==> src/rtl/matmul_pkg.sv <==
// Shared types and sizing constants for the matmul scheduler and its
// write-back address generator.
package matmul_pkg;

    typedef enum logic [2:0] {
        IDLE  = 3'd0,
        CLEAR = 3'd1,
        FEED  = 3'd2,
        DRAIN = 3'd3,
        WB    = 3'd4,
        DONE  = 3'd5
    } state_e;

    localparam int MAX_DIM = 4;
    localparam int DIM_W   = 2;
    localparam int CNT_W   = 4;

endpackage

==> src/rtl/matmul_wb_addr_gen.sv <==
// Row-major write-back iterator: walks (row, col) over the N x M result and
// presents the flattened element index row*MAX_DIM + col as a registered output.
module matmul_wb_addr_gen
    import matmul_pkg::*;
#(
    parameter int MAX_DIM_P = MAX_DIM
) (
    input  logic             clk_i,
    input  logic             rst_i,
    input  logic             init_i,
    input  logic             adv_i,
    input  logic [DIM_W-1:0] n_m1_i,
    input  logic [DIM_W-1:0] m_m1_i,
    output logic [CNT_W-1:0] elem_o,
    output logic             last_o
);

    logic [DIM_W-1:0] row_q, row_d;
    logic [DIM_W-1:0] col_q, col_d;
    logic [CNT_W-1:0] elem_q, elem_d;

    assign last_o = (row_q == n_m1_i) && (col_q == m_m1_i);
    assign elem_o = elem_q;

    // Wrapping to (0,0) after the final element leaves the index at 0 outside write-back.
    always_comb begin
        row_d = row_q;
        col_d = col_q;
        if (init_i) begin
            row_d = '0;
            col_d = '0;
        end else if (adv_i) begin
            if (last_o) begin
                row_d = '0;
                col_d = '0;
            end else if (col_q == m_m1_i) begin
                row_d = row_q + 1'b1;
                col_d = '0;
            end else begin
                col_d = col_q + 1'b1;
            end
        end
        elem_d = CNT_W'(row_d) * CNT_W'(MAX_DIM_P) + CNT_W'(col_d);
    end

    always_ff @(posedge clk_i or posedge rst_i) begin
        if (rst_i) begin
            row_q  <= '0;
            col_q  <= '0;
            elem_q <= '0;
        end else begin
            row_q  <= row_d;
            col_q  <= col_d;
            elem_q <= elem_d;
        end
    end

endmodule

==> src/rtl/matmul_scheduler.sv <==
// Sequencer for a systolic matrix multiply: clears the PE array, feeds it,
// drains it, then writes the N x M result to a scratchpad target under grant.
module matmul_scheduler
    import matmul_pkg::*;
#(
    parameter int DATA_WIDTH  = 8,
    parameter int BUS_WIDTH   = 32,
    parameter int SP_NTARGETS = 4,
    localparam int TGT_W      = (SP_NTARGETS > 1) ? $clog2(SP_NTARGETS) : 1
) (
    input  logic             clk_i,
    input  logic             rst_i,
    input  logic             start_i,
    input  logic [DIM_W-1:0] n_dim_i,
    input  logic [DIM_W-1:0] m_dim_i,
    input  logic [DIM_W-1:0] k_dim_i,
    input  logic [TGT_W-1:0] target_i,
    input  logic             sp_gnt_i,
    output logic             busy_o,
    output logic             done_o,
    output logic             start_ovr_o,
    output logic             pe_clear_o,
    output logic             pe_en_o,
    output logic [CNT_W-1:0] feed_cnt_o,
    output logic             sp_req_o,
    output logic [TGT_W-1:0] sp_target_o,
    output logic [CNT_W-1:0] sp_elem_o
);

    localparam int MAX_DIM = BUS_WIDTH / DATA_WIDTH;

    state_e           state_q;
    logic [DIM_W-1:0] n_q, m_q, k_q;
    logic [TGT_W-1:0] tgt_q;
    logic [CNT_W-1:0] feed_q;
    logic             busy_q, done_q, ovr_q, clr_q, en_q, req_q;
    logic [TGT_W-1:0] sp_tgt_q;

    logic             wb_adv;
    logic             wb_last;
    logic             feed_last;

    assign wb_adv = req_q & sp_gnt_i;
    // Dimensions are held minus one, so L-1 = K+N+M-3 is simply their sum.
    assign feed_last = (feed_q == (CNT_W'(n_q) + CNT_W'(m_q) + CNT_W'(k_q)));

    matmul_wb_addr_gen #(
        .MAX_DIM_P (MAX_DIM)
    ) u_addr_gen (
        .clk_i  (clk_i),
        .rst_i  (rst_i),
        .init_i (state_q != WB),
        .adv_i  (wb_adv),
        .n_m1_i (n_q),
        .m_m1_i (m_q),
        .elem_o (sp_elem_o),
        .last_o (wb_last)
    );

    always_ff @(posedge clk_i or posedge rst_i) begin
        if (rst_i) begin
            state_q  <= IDLE;
            n_q      <= '0;
            m_q      <= '0;
            k_q      <= '0;
            tgt_q    <= '0;
            feed_q   <= '0;
            busy_q   <= 1'b0;
            done_q   <= 1'b0;
            ovr_q    <= 1'b0;
            clr_q    <= 1'b0;
            en_q     <= 1'b0;
            req_q    <= 1'b0;
            sp_tgt_q <= '0;
        end else begin
            clr_q  <= 1'b0;
            done_q <= 1'b0;
            ovr_q  <= start_i && (state_q != IDLE);
            case (state_q)
                IDLE: begin
                    if (start_i) begin
                        n_q     <= n_dim_i;
                        m_q     <= m_dim_i;
                        k_q     <= k_dim_i;
                        tgt_q   <= target_i;
                        clr_q   <= 1'b1;
                        busy_q  <= 1'b1;
                        state_q <= CLEAR;
                    end
                end
                CLEAR: begin
                    en_q    <= 1'b1;
                    feed_q  <= '0;
                    state_q <= FEED;
                end
                FEED: begin
                    if (feed_last) begin
                        feed_q  <= '0;
                        state_q <= DRAIN;
                    end else begin
                        feed_q <= feed_q + 1'b1;
                    end
                end
                DRAIN: begin
                    en_q     <= 1'b0;
                    req_q    <= 1'b1;
                    sp_tgt_q <= tgt_q;
                    state_q  <= WB;
                end
                WB: begin
                    if (wb_adv && wb_last) begin
                        req_q    <= 1'b0;
                        sp_tgt_q <= '0;
                        busy_q   <= 1'b0;
                        done_q   <= 1'b1;
                        state_q  <= DONE;
                    end
                end
                DONE: begin
                    state_q <= IDLE;
                end
                default: begin
                    state_q <= IDLE;
                end
            endcase
        end
    end

    assign busy_o      = busy_q;
    assign done_o      = done_q;
    assign start_ovr_o = ovr_q;
    assign pe_clear_o  = clr_q;
    assign pe_en_o     = en_q;
    assign feed_cnt_o  = feed_q;
    assign sp_req_o    = req_q;
    assign sp_target_o = sp_tgt_q;

endmodule

==> config.mk <==
export PLATFORM = asap7
export DESIGN_NAME = matmul_scheduler
export DESIGN_NICKNAME = d
export VERILOG_FILES = /design/src/rtl/matmul_pkg.sv /design/src/rtl/matmul_wb_addr_gen.sv /design/src/rtl/matmul_scheduler.sv
export SDC_FILE = /design/constraint.sdc
export NUM_CORES = 1
export LEC_CHECK = 0
export BUFFER_PORTS_ARGS = -buffer_cell BUFx2_ASAP7_75t_R
export CAP_MARGIN = 10
export CORE_MARGIN = 1.5
export CORE_UTILIZATION = 28
export CORNER = WC
export CTS_CLUSTER_SIZE = 12
export DETAILED_ROUTE_END_ITERATION = 16
export GPL_ROUTABILITY_DRIVEN = 0
export GPL_TIMING_DRIVEN = 0
export PLACE_DENSITY_LB_ADDON = 0.1
export SYNTH_ARGS = -nofsm -noshare
export SYNTH_HDL_FRONTEND = slang
export SYNTH_SLANG_ARGS = --single-unit
export TNS_END_PERCENT = 50
==> constraint.sdc <==
# times in ps, capacitances in fF
create_clock -name clk_i -period 750 [get_ports clk_i]
set_input_delay 150 -clock clk_i [delete_from_list [all_inputs] [get_ports clk_i]]
set_output_delay 150 -clock clk_i [all_outputs]
set_load 0.5 [all_outputs]
==> results.md, run 1 <==
| Group | Metric | This run |
|---|---|---|
| detailed routing | Routed wire length per instance | 1.551 microns |
| timing | Final hold violations | 0 |
| cts | CTS tree | built |
| logic synthesis | Register bit total from synthesis | 27 |
| worst setup path | Family with the most delay on the worst path | adder cells |
| worst setup path | Maximum single-stage delay on the critical path | 155 ps |
| final layout | Fill cell instance count of the final layout | 409 |
| pwr | Leak | 270.0 nW |
| cts | Number of buffers created by CTS | 3 |
| floorplanning | Die ar. | 143.3 sq um |
| outcome | Run status | complete, no violations |
| global routing | Largest net degree at the start of global routing | 18 |
| min path | Hold Path Class | input pin to asynchronous set/reset pin |
| timing | Worst max-slew margin expressed relative to the limit | 0.4433 |
| floorplanning | Total core area | 76.98 sq um |
| cts | Number of gates given a new drive strength after cts | 0 |
| global routing | GR Overflow Total | 0 |
| detailed routing | Remaining antenna violation count | 0 |
| cts | Number of hold buffers added after CTS | 0 |
| logic synthesis | Top flip-flop cell by instance count after synthesis | DFFASRHQNx1 |
| cts | Insertion delay to the later sink of the worst-skew pair | 78 ps |
| detailed routing | Violation count after the first detailed-routing iteration | 10 |
| place | I/O Buffers | 26 |
| timing | Shortest clock period the worst path allows after layout | 562.2 ps |
| logic synthesis | Synth cell types | 29 |
| logic synthesis | Ys Warns | 1 |
| worst setup path | Cell at the slowest stage of the critical path | FAx1 |
| final layout | Area of combinational cells with multiple inputs | 10.15 sq um |
| cts | Number of clock sinks seen by CTS | 27 |
| worst setup path | Critical path capture point type | register |
| logic synthesis | Area leader, netlist | DFFASRHQNx1 |
| timing | FMAX | 1779 MHz |
| logic synthesis | Share of Yosys cell area claimed by the top area cell type | 0.4541 |
| floorplanning | Chip height | 11.97 microns |
| global routing | Wire length of the first global-routing pass | 707 microns |
| detailed routing | Avg Vias per Cell | 5.304 |
| logic synthesis | Synth area leaders | DFFASRHQNx1 45%, OA21x2 8.6%, XNOR2x2 5.0% |
| worst setup path | Count of buffer and inverter cells on the critical path | 1 |
| timing | Final worst setup slack | 187.8 ps |
| logic synthesis | Sequential fraction of the synthesis area | 0.4541 |
| floorplanning | Horiz. Die Dim | 11.97 microns |
| detailed routing | Via count | 1464 |
| worst setup path | Sequence of cells on the critical path | INVx1 > FAx1 > OR3x1 > AND4x1 > AOI21x1 > OA31x2 > AND3x1 |
| logic synthesis | Library cell with the highest instance count after synthesis | DFFASRHQNx1 |
| floorplanning | Total I/O pin count | 28 |
| timing | Share of the clock period used by the worst path | 0.7496 |
| final layout | Sequential cell area | 10.24 sq um |
| global routing | Via count of the first global-routing pass | 1398 |
| cts | Number of buffers between clock root and the deepest sink | 2 |
| timing | Clk_skew | 8.663 ps |
| logic synthesis | Synth Cell Area | 22.54 sq um |
| pwr | Power per Cell Area | 6714 nW/um^2 |
| detailed routing | DRT Wirelength | 428 microns |
| global routing | Global Route Usage Sum | 0.03741 |
| worst setup path | Endpoint required time on the critical path | 805 ps |
| final layout | Share of post-route cells with drive strength above 1 | 0.3821 |
| cts | Total setup buffers inserted after CTS | 0 |
| timing | Slew at the pin closest to its max-slew limit | 178.1 ps |
| pwr | Worst IR drop on VDD | 1.602 mV |
| logic synthesis | Most numerous cell types in the synthesized netlist | 27 x DFFASRHQNx1, 25 x INVx1, 19 x OA21x2, 10 x AO21x1 |
| worst setup path | Critical setup path kind | register to register |
| worst setup path | Maximum fanout encountered on the critical timing path | 4 |
| floorplanning | Initial standard-cell utilization of the core | 0.2928 |
| timing | Unrepaired setup endpoints after global routing | no |
| final layout | Total number of nets in the final design | 227 |
| logic synthesis | Syn_area_per_cell | 0.1454 sq um |
| final layout | Number of diodes added for antenna fixing | 0 |
| timing | Final-report setup violation count | 0 |
| place | Worst-case setup slack after placement | 189.9 ps |
| timing | Final count of pins violating max slew | 0 |
| cts | Cell at the root of the clock tree | BUFx2 |
| detailed routing | Number of detailed-route iterations in the first pass | 2 |
| final layout | Layout Area Growth over Synthesis | 24.12% |
| logic synthesis | Share of flip-flops with an asynchronous set or reset after synthesis | 1.000 |
| place | Final HPWL DP | 332.7 microns |
| floorplanning | Num rows | 32 |
| timing | Setup TNS | 0 ps |
| logic synthesis | Number of instances in the synthesized netlist | 155 |
| worst setup path | Data arrival time at the worst-slack endpoint | 617 ps |
| cts | Post-CTS clock slew at the launch and capture registers of the worst setup and hold paths | 71 ps |
| cts | CTS H-tree lvls | 1 |
| worst setup path | Crit path launch type | register |
| detailed routing | Total DRC errors in the routed layout | 0 |
| job | Number of max-cap violations | 0 |
## final timing paths
check                           startpoint              endpoint  slack [ps]  cells past startpoint
worst max-delay path                m_q[1]         feed_cnt_o[2]         188                      7
worst min-delay path                 rst_i  u_addr_gen.elem_o[3]          74                      2
worst max register to register      m_q[1]         feed_cnt_o[2]         188                      7
worst min register to register      busy_o                busy_o          81                      1
max in group asynchronous            rst_i         feed_cnt_o[0]         580                      3
min in group clk_i                  busy_o                busy_o          81                      1
## logic make-up after synthesis
logic type,Yosys count,share of synthesized area
AO/OA/AOI/OAI,43,0.2070
XOR/XNOR,10,0.07309
adder cells (fa/ha/maj),2,0.01811
buffers and inverters,36,0.09379
flip-flops,27,0.4541
other,1,0.001940
AND/OR/NAND/NOR,36,0.1520
## worst reg2reg max path: cells and delay by family, from the launching register on
family                   cells  stage delay, ps
adder cells (fa/ha/maj)      1             155
AND/OR/NAND/NOR              3             140
flip-flops                   1             114
AO/OA/AOI/OAI                2              95
buffers and inverters        1              37
## cell usage in the layout (no fill, tap or decap), types with 2 or more instances in the layout
cell,count
AND2x2,4
OA211x2,3
OAI21x1,6
XNOR2x2,7
BUFx2,34
XNOR2x1,3
AND4x1,2
TIEHIx1,27
NAND2x1,7
AND4x2,2
NOR2x1,4
OR4x1,2
OR3x1,5
OA21x2,19
FAx1,2
BUFx3,2
DFFASRHQNx1,27
INVx2,4
INVx1,24
AOI21x1,2
AOI211x1,2
AO21x1,10
AND3x1,7
## area by class of cell
| type | count | share of cell area |
|---|---|---|
| Timing Repair Buffer | 27 | 0.07608 |
| Tap cell | 64 | 0.06670 |
| Buffer | 8 | 0.03022 |
| Clock buffer | 4 | 0.01042 |
| Inverter | 28 | 0.04586 |
| Sequential cell | 27 | 0.3658 |
| Tie cell | 27 | 0.04221 |
| Multi-Input combinational cell | 91 | 0.3627 |
## metal layers
layer / global-route usage / vias up / wire (microns)
M7: 0 / - / 0
M2: 0.09404 / 826 / 205
M5: 0.01285 / 0 / 16
M3: 0.06448 / 40 / 188
M6: 0 / 0 / 0
M1: - / 580 / -
M4: 0.01250 / 18 / 18
## registers in the layout (all words and copies together) (netlist names), 2 cells and up
signal	flops
n_q	2
m_q	2
feed_cnt_o	4
sp_target_o	2
k_q	2
tgt_q	2
state_q	3
u_addr_gen.elem_o	2
## per-stage QoR
stage	cell area (sq um)	cells	total power, mW	util	hold WS, ps
3_5_place_dp	27.69	272	0.1760	0.3597	84.95
5_1_grt	27.98	276	0.1976	0.3634	68.62
3_3_place_gp	27.44	271	0.1757	0.3564	83.15
4_1_cts	27.98	276	0.1902	0.3634	71.53
2_1_floorplan	23.68	181	0.1585	-	80.60
6_report	27.98	276	0.1879	0.3634	73.56
## power breakdown
group | leakage, nW | switching (mW) | internal (mW) | total, mW
Sequential | 63.4 | 0.00901 | 0.0485 | 0.0576
Clock | 3.77 | 0.0102 | 0.00426 | 0.0144
Combinational | 203 | 0.0548 | 0.0608 | 0.116
No activity file was read; power rests on OpenSTA's default activity.
==> run 2: changes to the inputs <==
==> constraint.sdc (replaced) <==
# times in ps, capacitances in fF
create_clock -name clk_i -period 500 [get_ports clk_i]
set_input_delay 100 -clock clk_i [delete_from_list [all_inputs] [get_ports clk_i]]
set_output_delay 100 -clock clk_i [all_outputs]
set_load 0.5 [all_outputs]
==> run 2 against run 1 <==
Net effect: critical path type unchanged; wire length is 0.93% higher; combinational power increased by 72%; clock-buffer cell count stayed put; register-to-register slack got worse by 190 ps; utilization rose by 0.74 points; total power is 63% higher; clock skew rose by 0.66 ps; first-iteration DRC count rose to 3.3 times the previous value.
==> results.md, run 2 (synthesized netlist as in run 1, its figures left out) <==
| Group | Metric | This run |
|---|---|---|
| cts | Number of hold buffers added after CTS | 0 |
| final layout | Number of diodes added for antenna fixing | 0 |
| pwr | Leak | 278.8 nW |
| final layout | Sequential cell area | 10.24 sq um |
| pwr | Overall power | 0.3065 mW |
| timing | Shortest clock period the worst path allows after layout | 499.5 ps |
| worst setup path | Count of buffer and inverter cells on the critical path | 2 |
| floorplanning | Total I/O pin count | 28 |
| worst setup path | Maximum fanout encountered on the critical timing path | 3 |
| timing | Setup TNS | 0 ps |
| timing | Slew at the pin closest to its max-slew limit | 126.8 ps |
| cts | Post-CTS clock slew at the launch and capture registers of the worst setup and hold paths | 73 ps |
| global routing | Global Route Usage Sum | 0.03721 |
| timing | Unrepaired setup endpoints after global routing | yes |
| worst setup path | Endpoint required time on the critical path | 555 ps |
| global routing | GR Overflow Total | 0 |
| pwr | Total net switching power | 0.1185 mW |
| floorplanning | Die ar. | 143.3 sq um |
| timing | Final-report setup violation count | 0 |
| pwr | Switching Share | 0.3866 |
| cts | Cell at the root of the clock tree | BUFx2 |
| pwr | Worst IR drop on VDD | 2.479 mV |
| worst setup path | Data arrival time at the worst-slack endpoint | 554 ps |
| final layout | Share of post-route cells with drive strength above 1 | 0.4174 |
| final layout | Total number of nets in the final design | 233 |
| place | Cell area after placement | 27.73 sq um |
| detailed routing | Via count | 1509 |
| place | I/O Buffers | 26 |
| final layout | Highest-count cells in the layout ignoring fill and taps | 38 x BUFx2, 27 x DFFASRHQNx1, 27 x TIEHIx1 |
| worst setup path | Maximum single-stage delay on the critical path | 107 ps |
| worst setup path | Family with the most delay on the worst path | flip-flops |
| floorplanning | Num rows | 32 |
| detailed routing | Sum of routed wire segments on M2 | 190 microns |
| timing | Share of the clock period used by the worst path | 0.9990 |
| timing | Final count of pins violating max slew | 0 |
| worst setup path | Critical setup path kind | register to register |
| global routing | Wire length of the first global-routing pass | 705 microns |
| place | Worst-case setup slack after placement | -34.57 ps |
| worst setup path | Sequence of cells on the critical path | INVx2 > FAx1 > BUFx3 > XNOR2x2 > XNOR2x2 > NAND2x2 > OA31x2 > AND3x1 |
| worst setup path | Setup slack on the worst flop-to-flop path | 0.5 ps |
| pwr | Internal cell power | 0.1877 mW |
| place | Cell total after placement | 272 |
| worst setup path | Cell at the slowest stage of the critical path | DFFASRHQNx1 |
| timing | Clk_skew | 9.326 ps |
| floorplanning | Initial standard-cell utilization of the core | 0.2928 |
| final layout | Utilization after layout | 0.3708 |
| timing | Final worst setup slack | 0.4951 ps |
| floorplanning | Total core area | 76.98 sq um |
| final layout | Layout Area Growth over Synthesis | 26.65% |
| final layout | Area of combinational cells with multiple inputs | 10.19 sq um |
| worst setup path | R2R Path Start | n_q[1] |
| cts | Number of buffers between clock root and the deepest sink | 2 |
| cts | Number of buffers created by CTS | 3 |
| final layout | Finished Layout Cells | 282 |
| cts | CTS tree | built |
| detailed routing | DRT Wirelength | 432 microns |
| cts | CTS H-tree lvls | 1 |
| detailed routing | M3 WL post-DR | 203 microns |
| worst setup path | Crit path launch type | register |
| final layout | Fill cell instance count of the final layout | 431 |
| cts | Insertion delay to the later sink of the worst-skew pair | 77 ps |
| detailed routing | Total M4 wirelength after detailed routing | 22 microns |
| cts | Number of clock sinks seen by CTS | 27 |
| detailed routing | Total DRC errors in the routed layout | 0 |
| pwr | Power per Cell Area | 10740 nW/um^2 |
| timing | Final hold violations | 0 |
| pwr | Comb power frac | 0.649 |
| global routing | Largest net degree at the start of global routing | 16 |
| detailed routing | Violation count after the first detailed-routing iteration | 33 |
| detailed routing | Remaining antenna violation count | 0 |
| detailed routing | Number of detailed-route iterations in the first pass | 2 |
| timing | Smallest hold slack | 27.19 ps |
| detailed routing | Avg Vias per Cell | 5.351 |
| job | Number of max-cap violations | 0 |
| detailed routing | Routed wire length per instance | 1.532 microns |
| floorplanning | Chip height | 11.97 microns |
| pwr | Fraction of power consumed by the clock network | 0.070 |
| detailed routing | Uppermost layer routed | M5 |
| final layout | Largest register FFs | 4 |
| outcome | Run status | complete, no violations |
| worst setup path | Critical path capture point type | register |
| final layout | Most frequent standard cell in the layout excluding fill and tap cells | BUFx2 |
| final layout | Design Area, Final | 28.55 sq um |
| pwr | Proportion of power drawn by flip-flops and latches | 0.282 |
| floorplanning | Horiz. Die Dim | 11.97 microns |
| global routing | Via count of the first global-routing pass | 1385 |
| worst setup path | Top cell by count, worst path | XNOR2x2 |
| timing | Worst max-slew margin expressed relative to the limit | 0.6038 |
| worst setup path | Crit path from | n_q[1] |
| place | Final HPWL DP | 339.7 microns |
| timing | FMAX | 2002 MHz |
| min path | Hold Path Class | input pin to asynchronous set/reset pin |
==> run 2: final cells by class <==
type	instances	area share
inverters	28	0.04597
well taps	64	0.06537
flip-flops and latches	27	0.3585
tie cells	27	0.04137
repair buffers	33	0.09193
plain buffers	8	0.02962
clock buffers	4	0.01021
multi-input cells	91	0.3570
==> run 2: repair_timing <==
item | in CTS | in global routing
endpoints found under the setup margin | 4 | 3
setup buffers | 5 | 1
pin swaps | 3 | 4
gates resized for setup | 0 | 0
==> run 2: power by group through the flow <==
stage / combinational (mW) / clock [mW] / sequential [mW]
finish: 0.199 / 0.0214 / 0.0863
global route: 0.210 / 0.0234 / 0.0878
CTS: 0.200 / 0.0222 / 0.0866
detailed placement: 0.182 / 0 / 0.0885
global placement: 0.180 / 0 / 0.0886
floorplan: 0.157 / 0 / 0.0866
==> run 2: worst register-to-register path, stage delays in order, from the launching register on <==
cell,delay [ps]
DFFASRHQNx1,107
INVx2,23
FAx1,93
BUFx3,41
XNOR2x2,46
XNOR2x2,58
NAND2x2,21
OA31x2,50
AND3x1,39
==> run 2: final timing paths <==
path                                      end  cells past startpoint
worst max-delay path            feed_cnt_o[2]                      8
worst max register to register  feed_cnt_o[2]                      8
worst min register to register         busy_o                      1
min in group clk_i                   tgt_q[1]                      2
max in group asynchronous          state_q[0]                      3
worst min-delay path            feed_cnt_o[1]                      2
==> run 2: routing by layer <==
metal,vias to the layer above,GRT usage
M6,0,0
M4,19,0.01223
M7,-,0
M5,0,0.01201
M3,64,0.06964
M1,593,-
M2,833,0.08771
==> run 3: changes to the inputs <==
--- a/config.mk
+++ b/config.mk
@@ -8,7 +8,7 @@
 export BUFFER_PORTS_ARGS = -buffer_cell BUFx2_ASAP7_75t_R
 export CAP_MARGIN = 10
 export CORE_MARGIN = 1.5
-export CORE_UTILIZATION = 28
+export CORE_UTILIZATION = 51
 export CORNER = WC
 export CTS_CLUSTER_SIZE = 12
 export DETAILED_ROUTE_END_ITERATION = 16
==> run 3 against run 2 <==
Net effect: the flow now finishes with violations (negative setup slack); first-iteration DRC count up 6.1%; critical path depth unchanged; largest power group unchanged; clock-buffer cell count down 1.
==> results.md, run 3 (synthesized netlist as in run 1, its figures left out) <==
| Group | Metric | This run |
|---|---|---|
| outcome | Run status | finished with violations |
| outcome | Violations in the final reports | negative setup slack |
| cts | CTS H-tree lvls | 1 |
| worst setup path | Maximum fanout encountered on the critical timing path | 3 |
| global routing | Largest net degree at the start of global routing | 17 |
| floorplanning | Horiz. Die Dim | 9.648 microns |
| detailed routing | Routed wire length per instance | 1.464 microns |
| place | Final HPWL DP | 319.1 microns |
| pwr | Internal cell power | 0.1858 mW |
| detailed routing | Avg Vias per Cell | 5.532 |
| detailed routing | Number of detailed-route iterations in the first pass | 3 |
| worst setup path | Top cell by count, worst path | XNOR2x2 |
| timing | FMAX | 1934 MHz |
| final layout | Most frequent standard cell in the layout excluding fill and tap cells | BUFx2 |
| pwr | Total net switching power | 0.1184 mW |
| detailed routing | Via count | 1477 |
| final layout | Total number of nets in the final design | 234 |
| timing | Final hold violations | 0 |
| cts | Number of gates given a new drive strength after cts | 0 |
| worst setup path | Crit path launch type | register |
| timing | Shortest clock period the worst path allows after layout | 517.1 ps |
| timing | Final-report setup violation count | 3 |
| floorplanning | Chip height | 9.648 microns |
| timing | Unrepaired setup endpoints after global routing | yes |
| cts | Number of clock sinks seen by CTS | 27 |
| worst setup path | Maximum single-stage delay on the critical path | 108 ps |
| floorplanning | Total core area | 42.69 sq um |
| timing | Worst max-slew margin expressed relative to the limit | 0.6214 |
| job | Number of max-cap violations | 0 |
| floorplanning | Total I/O pin count | 28 |
| timing | Final count of pins violating max slew | 0 |
| cts | Post-CTS clock slew at the launch and capture registers of the worst setup and hold paths | 75 ps |
| cts | CTS tree | built |
| final layout | Share of post-route cells with drive strength above 1 | 0.4201 |
| final layout | Largest register FFs | 4 |
| cts | Insertion delay to the later sink of the worst-skew pair | 77 ps |
| timing | Share of the clock period used by the worst path | 1.034 |
| timing | Smallest hold slack | 24.29 ps |
| timing | Slew at the pin closest to its max-slew limit | 121.1 ps |
| cts | Cell at the root of the clock tree | BUFx2 |
| worst setup path | Critical setup path kind | register to register |
| global routing | GR Overflow Total | 0 |
| global routing | Global Route Usage Sum | 0.05409 |
| worst setup path | Data arrival time at the worst-slack endpoint | 570 ps |
| final layout | Design Area, Final | 28.10 sq um |
| final layout | Layout Area Growth over Synthesis | 24.64% |
| place | I/O Buffers | 26 |
| pwr | Fraction of power consumed by the clock network | 0.071 |
| worst setup path | Sequence of cells on the critical path | INVx2 > FAx1 > BUFx2 > XNOR2x2 > XNOR2x2 > NAND2x2 > OA31x2 > AND3x1 |
| final layout | Highest-count cells in the layout ignoring fill and taps | 39 x BUFx2, 27 x DFFASRHQNx1, 27 x TIEHIx1 |
| floorplanning | Die ar. | 93.08 sq um |
| pwr | Overall power | 0.3045 mW |
| pwr | Switching Share | 0.3889 |
| final layout | Finished Layout Cells | 267 |
| detailed routing | DRT Wirelength | 391 microns |
| worst setup path | Endpoint required time on the critical path | 553 ps |
| worst setup path | Cell at the slowest stage of the critical path | DFFASRHQNx1 |
| place | Cell area after placement | 27.26 sq um |
| timing | Clk_skew | 8.493 ps |
| floorplanning | Initial standard-cell utilization of the core | 0.5280 |
| floorplanning | Num rows | 24 |
| global routing | Via count of the first global-routing pass | 1428 |
| worst setup path | Critical path capture point type | register |
| cts | Number of buffers created by CTS | 3 |
| cts | Number of hold buffers added after CTS | 0 |
| pwr | Worst IR drop on VDD | 2.363 mV |
| cts | Number of buffers between clock root and the deepest sink | 2 |
| timing | Final worst setup slack | -17.08 ps |
| final layout | Number of diodes added for antenna fixing | 0 |
| pwr | Leak | 278.3 nW |
| detailed routing | Remaining antenna violation count | 0 |
| pwr | Comb power frac | 0.645 |
| place | Cell total after placement | 256 |
| pwr | Proportion of power drawn by flip-flops and latches | 0.284 |
| global routing | Wire length of the first global-routing pass | 641 microns |
| detailed routing | Violation count after the first detailed-routing iteration | 35 |
| min path | Hold Path Class | input pin to asynchronous set/reset pin |
| pwr | Power per Cell Area | 10840 nW/um^2 |
| detailed routing | Total DRC errors in the routed layout | 0 |
[run 3: changes by cell type in the layout (fill, tap and decap cells not counted)]
cell | before | now
BUFx2 | 38 | 39
INVx4 | 0 | 1
BUFx6f | 1 | 0
[run 3: area by class of cell]
cell class / count / area (sq um)
flip-flops and latches: 27 / 10.24
fillers: 243 / 14.59
clock buffers: 3 / 0.2187
multi-input cells: 91 / 10.19
well taps: 48 / 1.400
inverters: 28 / 1.312
clock inverters: 1 / 0.08748
tie cells: 27 / 1.181
plain buffers: 8 / 0.8456
repair buffers: 34 / 2.624
[run 3: worst paths after layout]
path                            startpoint                   to  slack, ps  cells past startpoint
worst max-delay path                n_q[1]        feed_cnt_o[2]        -17                      8
worst min-delay path                 rst_i  u_addr_gen.col_q[0]         24                      2
worst max register to register      n_q[1]        feed_cnt_o[2]        -17                      8
worst min register to register      busy_o               busy_o         84                      1
max in group asynchronous            rst_i        feed_cnt_o[2]        377                      3
min in group clk_i              n_dim_i[0]               n_q[0]         41                      2
[run 3: metal layers]
metal  up-vias  global-route usage  wire (microns)  share of wire
M1         596                   -               -              -
M2         796              0.1101             148           0.38
M3          69              0.1146             193           0.49
M4          16             0.02117              33          0.084
M5           0             0.01636              15          0.038
M6           0                   0               0              0
M7           -                   0               0              0
[run 3: worst max-delay path: cells and delay by family, from the launching register on]
| family | cells | cell delay [ps] |
|---|---|---|
| adder cells (fa/ha/maj) | 1 | 102 |
| AO/OA/AOI/OAI | 1 | 48 |
| buffers and inverters | 2 | 71 |
| flip-flops | 1 | 108 |
| AND/OR/NAND/NOR | 2 | 60 |
| XOR/XNOR | 2 | 103 |
[run 3: what timing repair did]
item,4_1_cts,5_1_grt
endpoints found under the setup margin,5,5
setup buffers,4,3
pin swaps,1,5
[run 3: per-stage QoR]
step,setup slack (ps),utilization,TNS [ps]
detailed placement,-31.34,0.6387,-77.08
finish,-17.08,0.6581,-30.45
global route,-43.07,0.6581,-137.1
CTS,-20.13,0.6530,-30.98
global placement,-27.60,0.6335,-66.38
floorplan,-1.960,-,-1.960
[run 3: power by group through the flow]
stage	clock, mW	sequential [mW]	combinational, mW
6_report	0.0215	0.0865	0.197
5_1_grt	0.0227	0.0879	0.206
4_1_cts	0.0218	0.0869	0.191
3_5_place_dp	0	0.0886	0.180
3_3_place_gp	0	0.0882	0.177
2_1_floorplan	0	0.0866	0.157
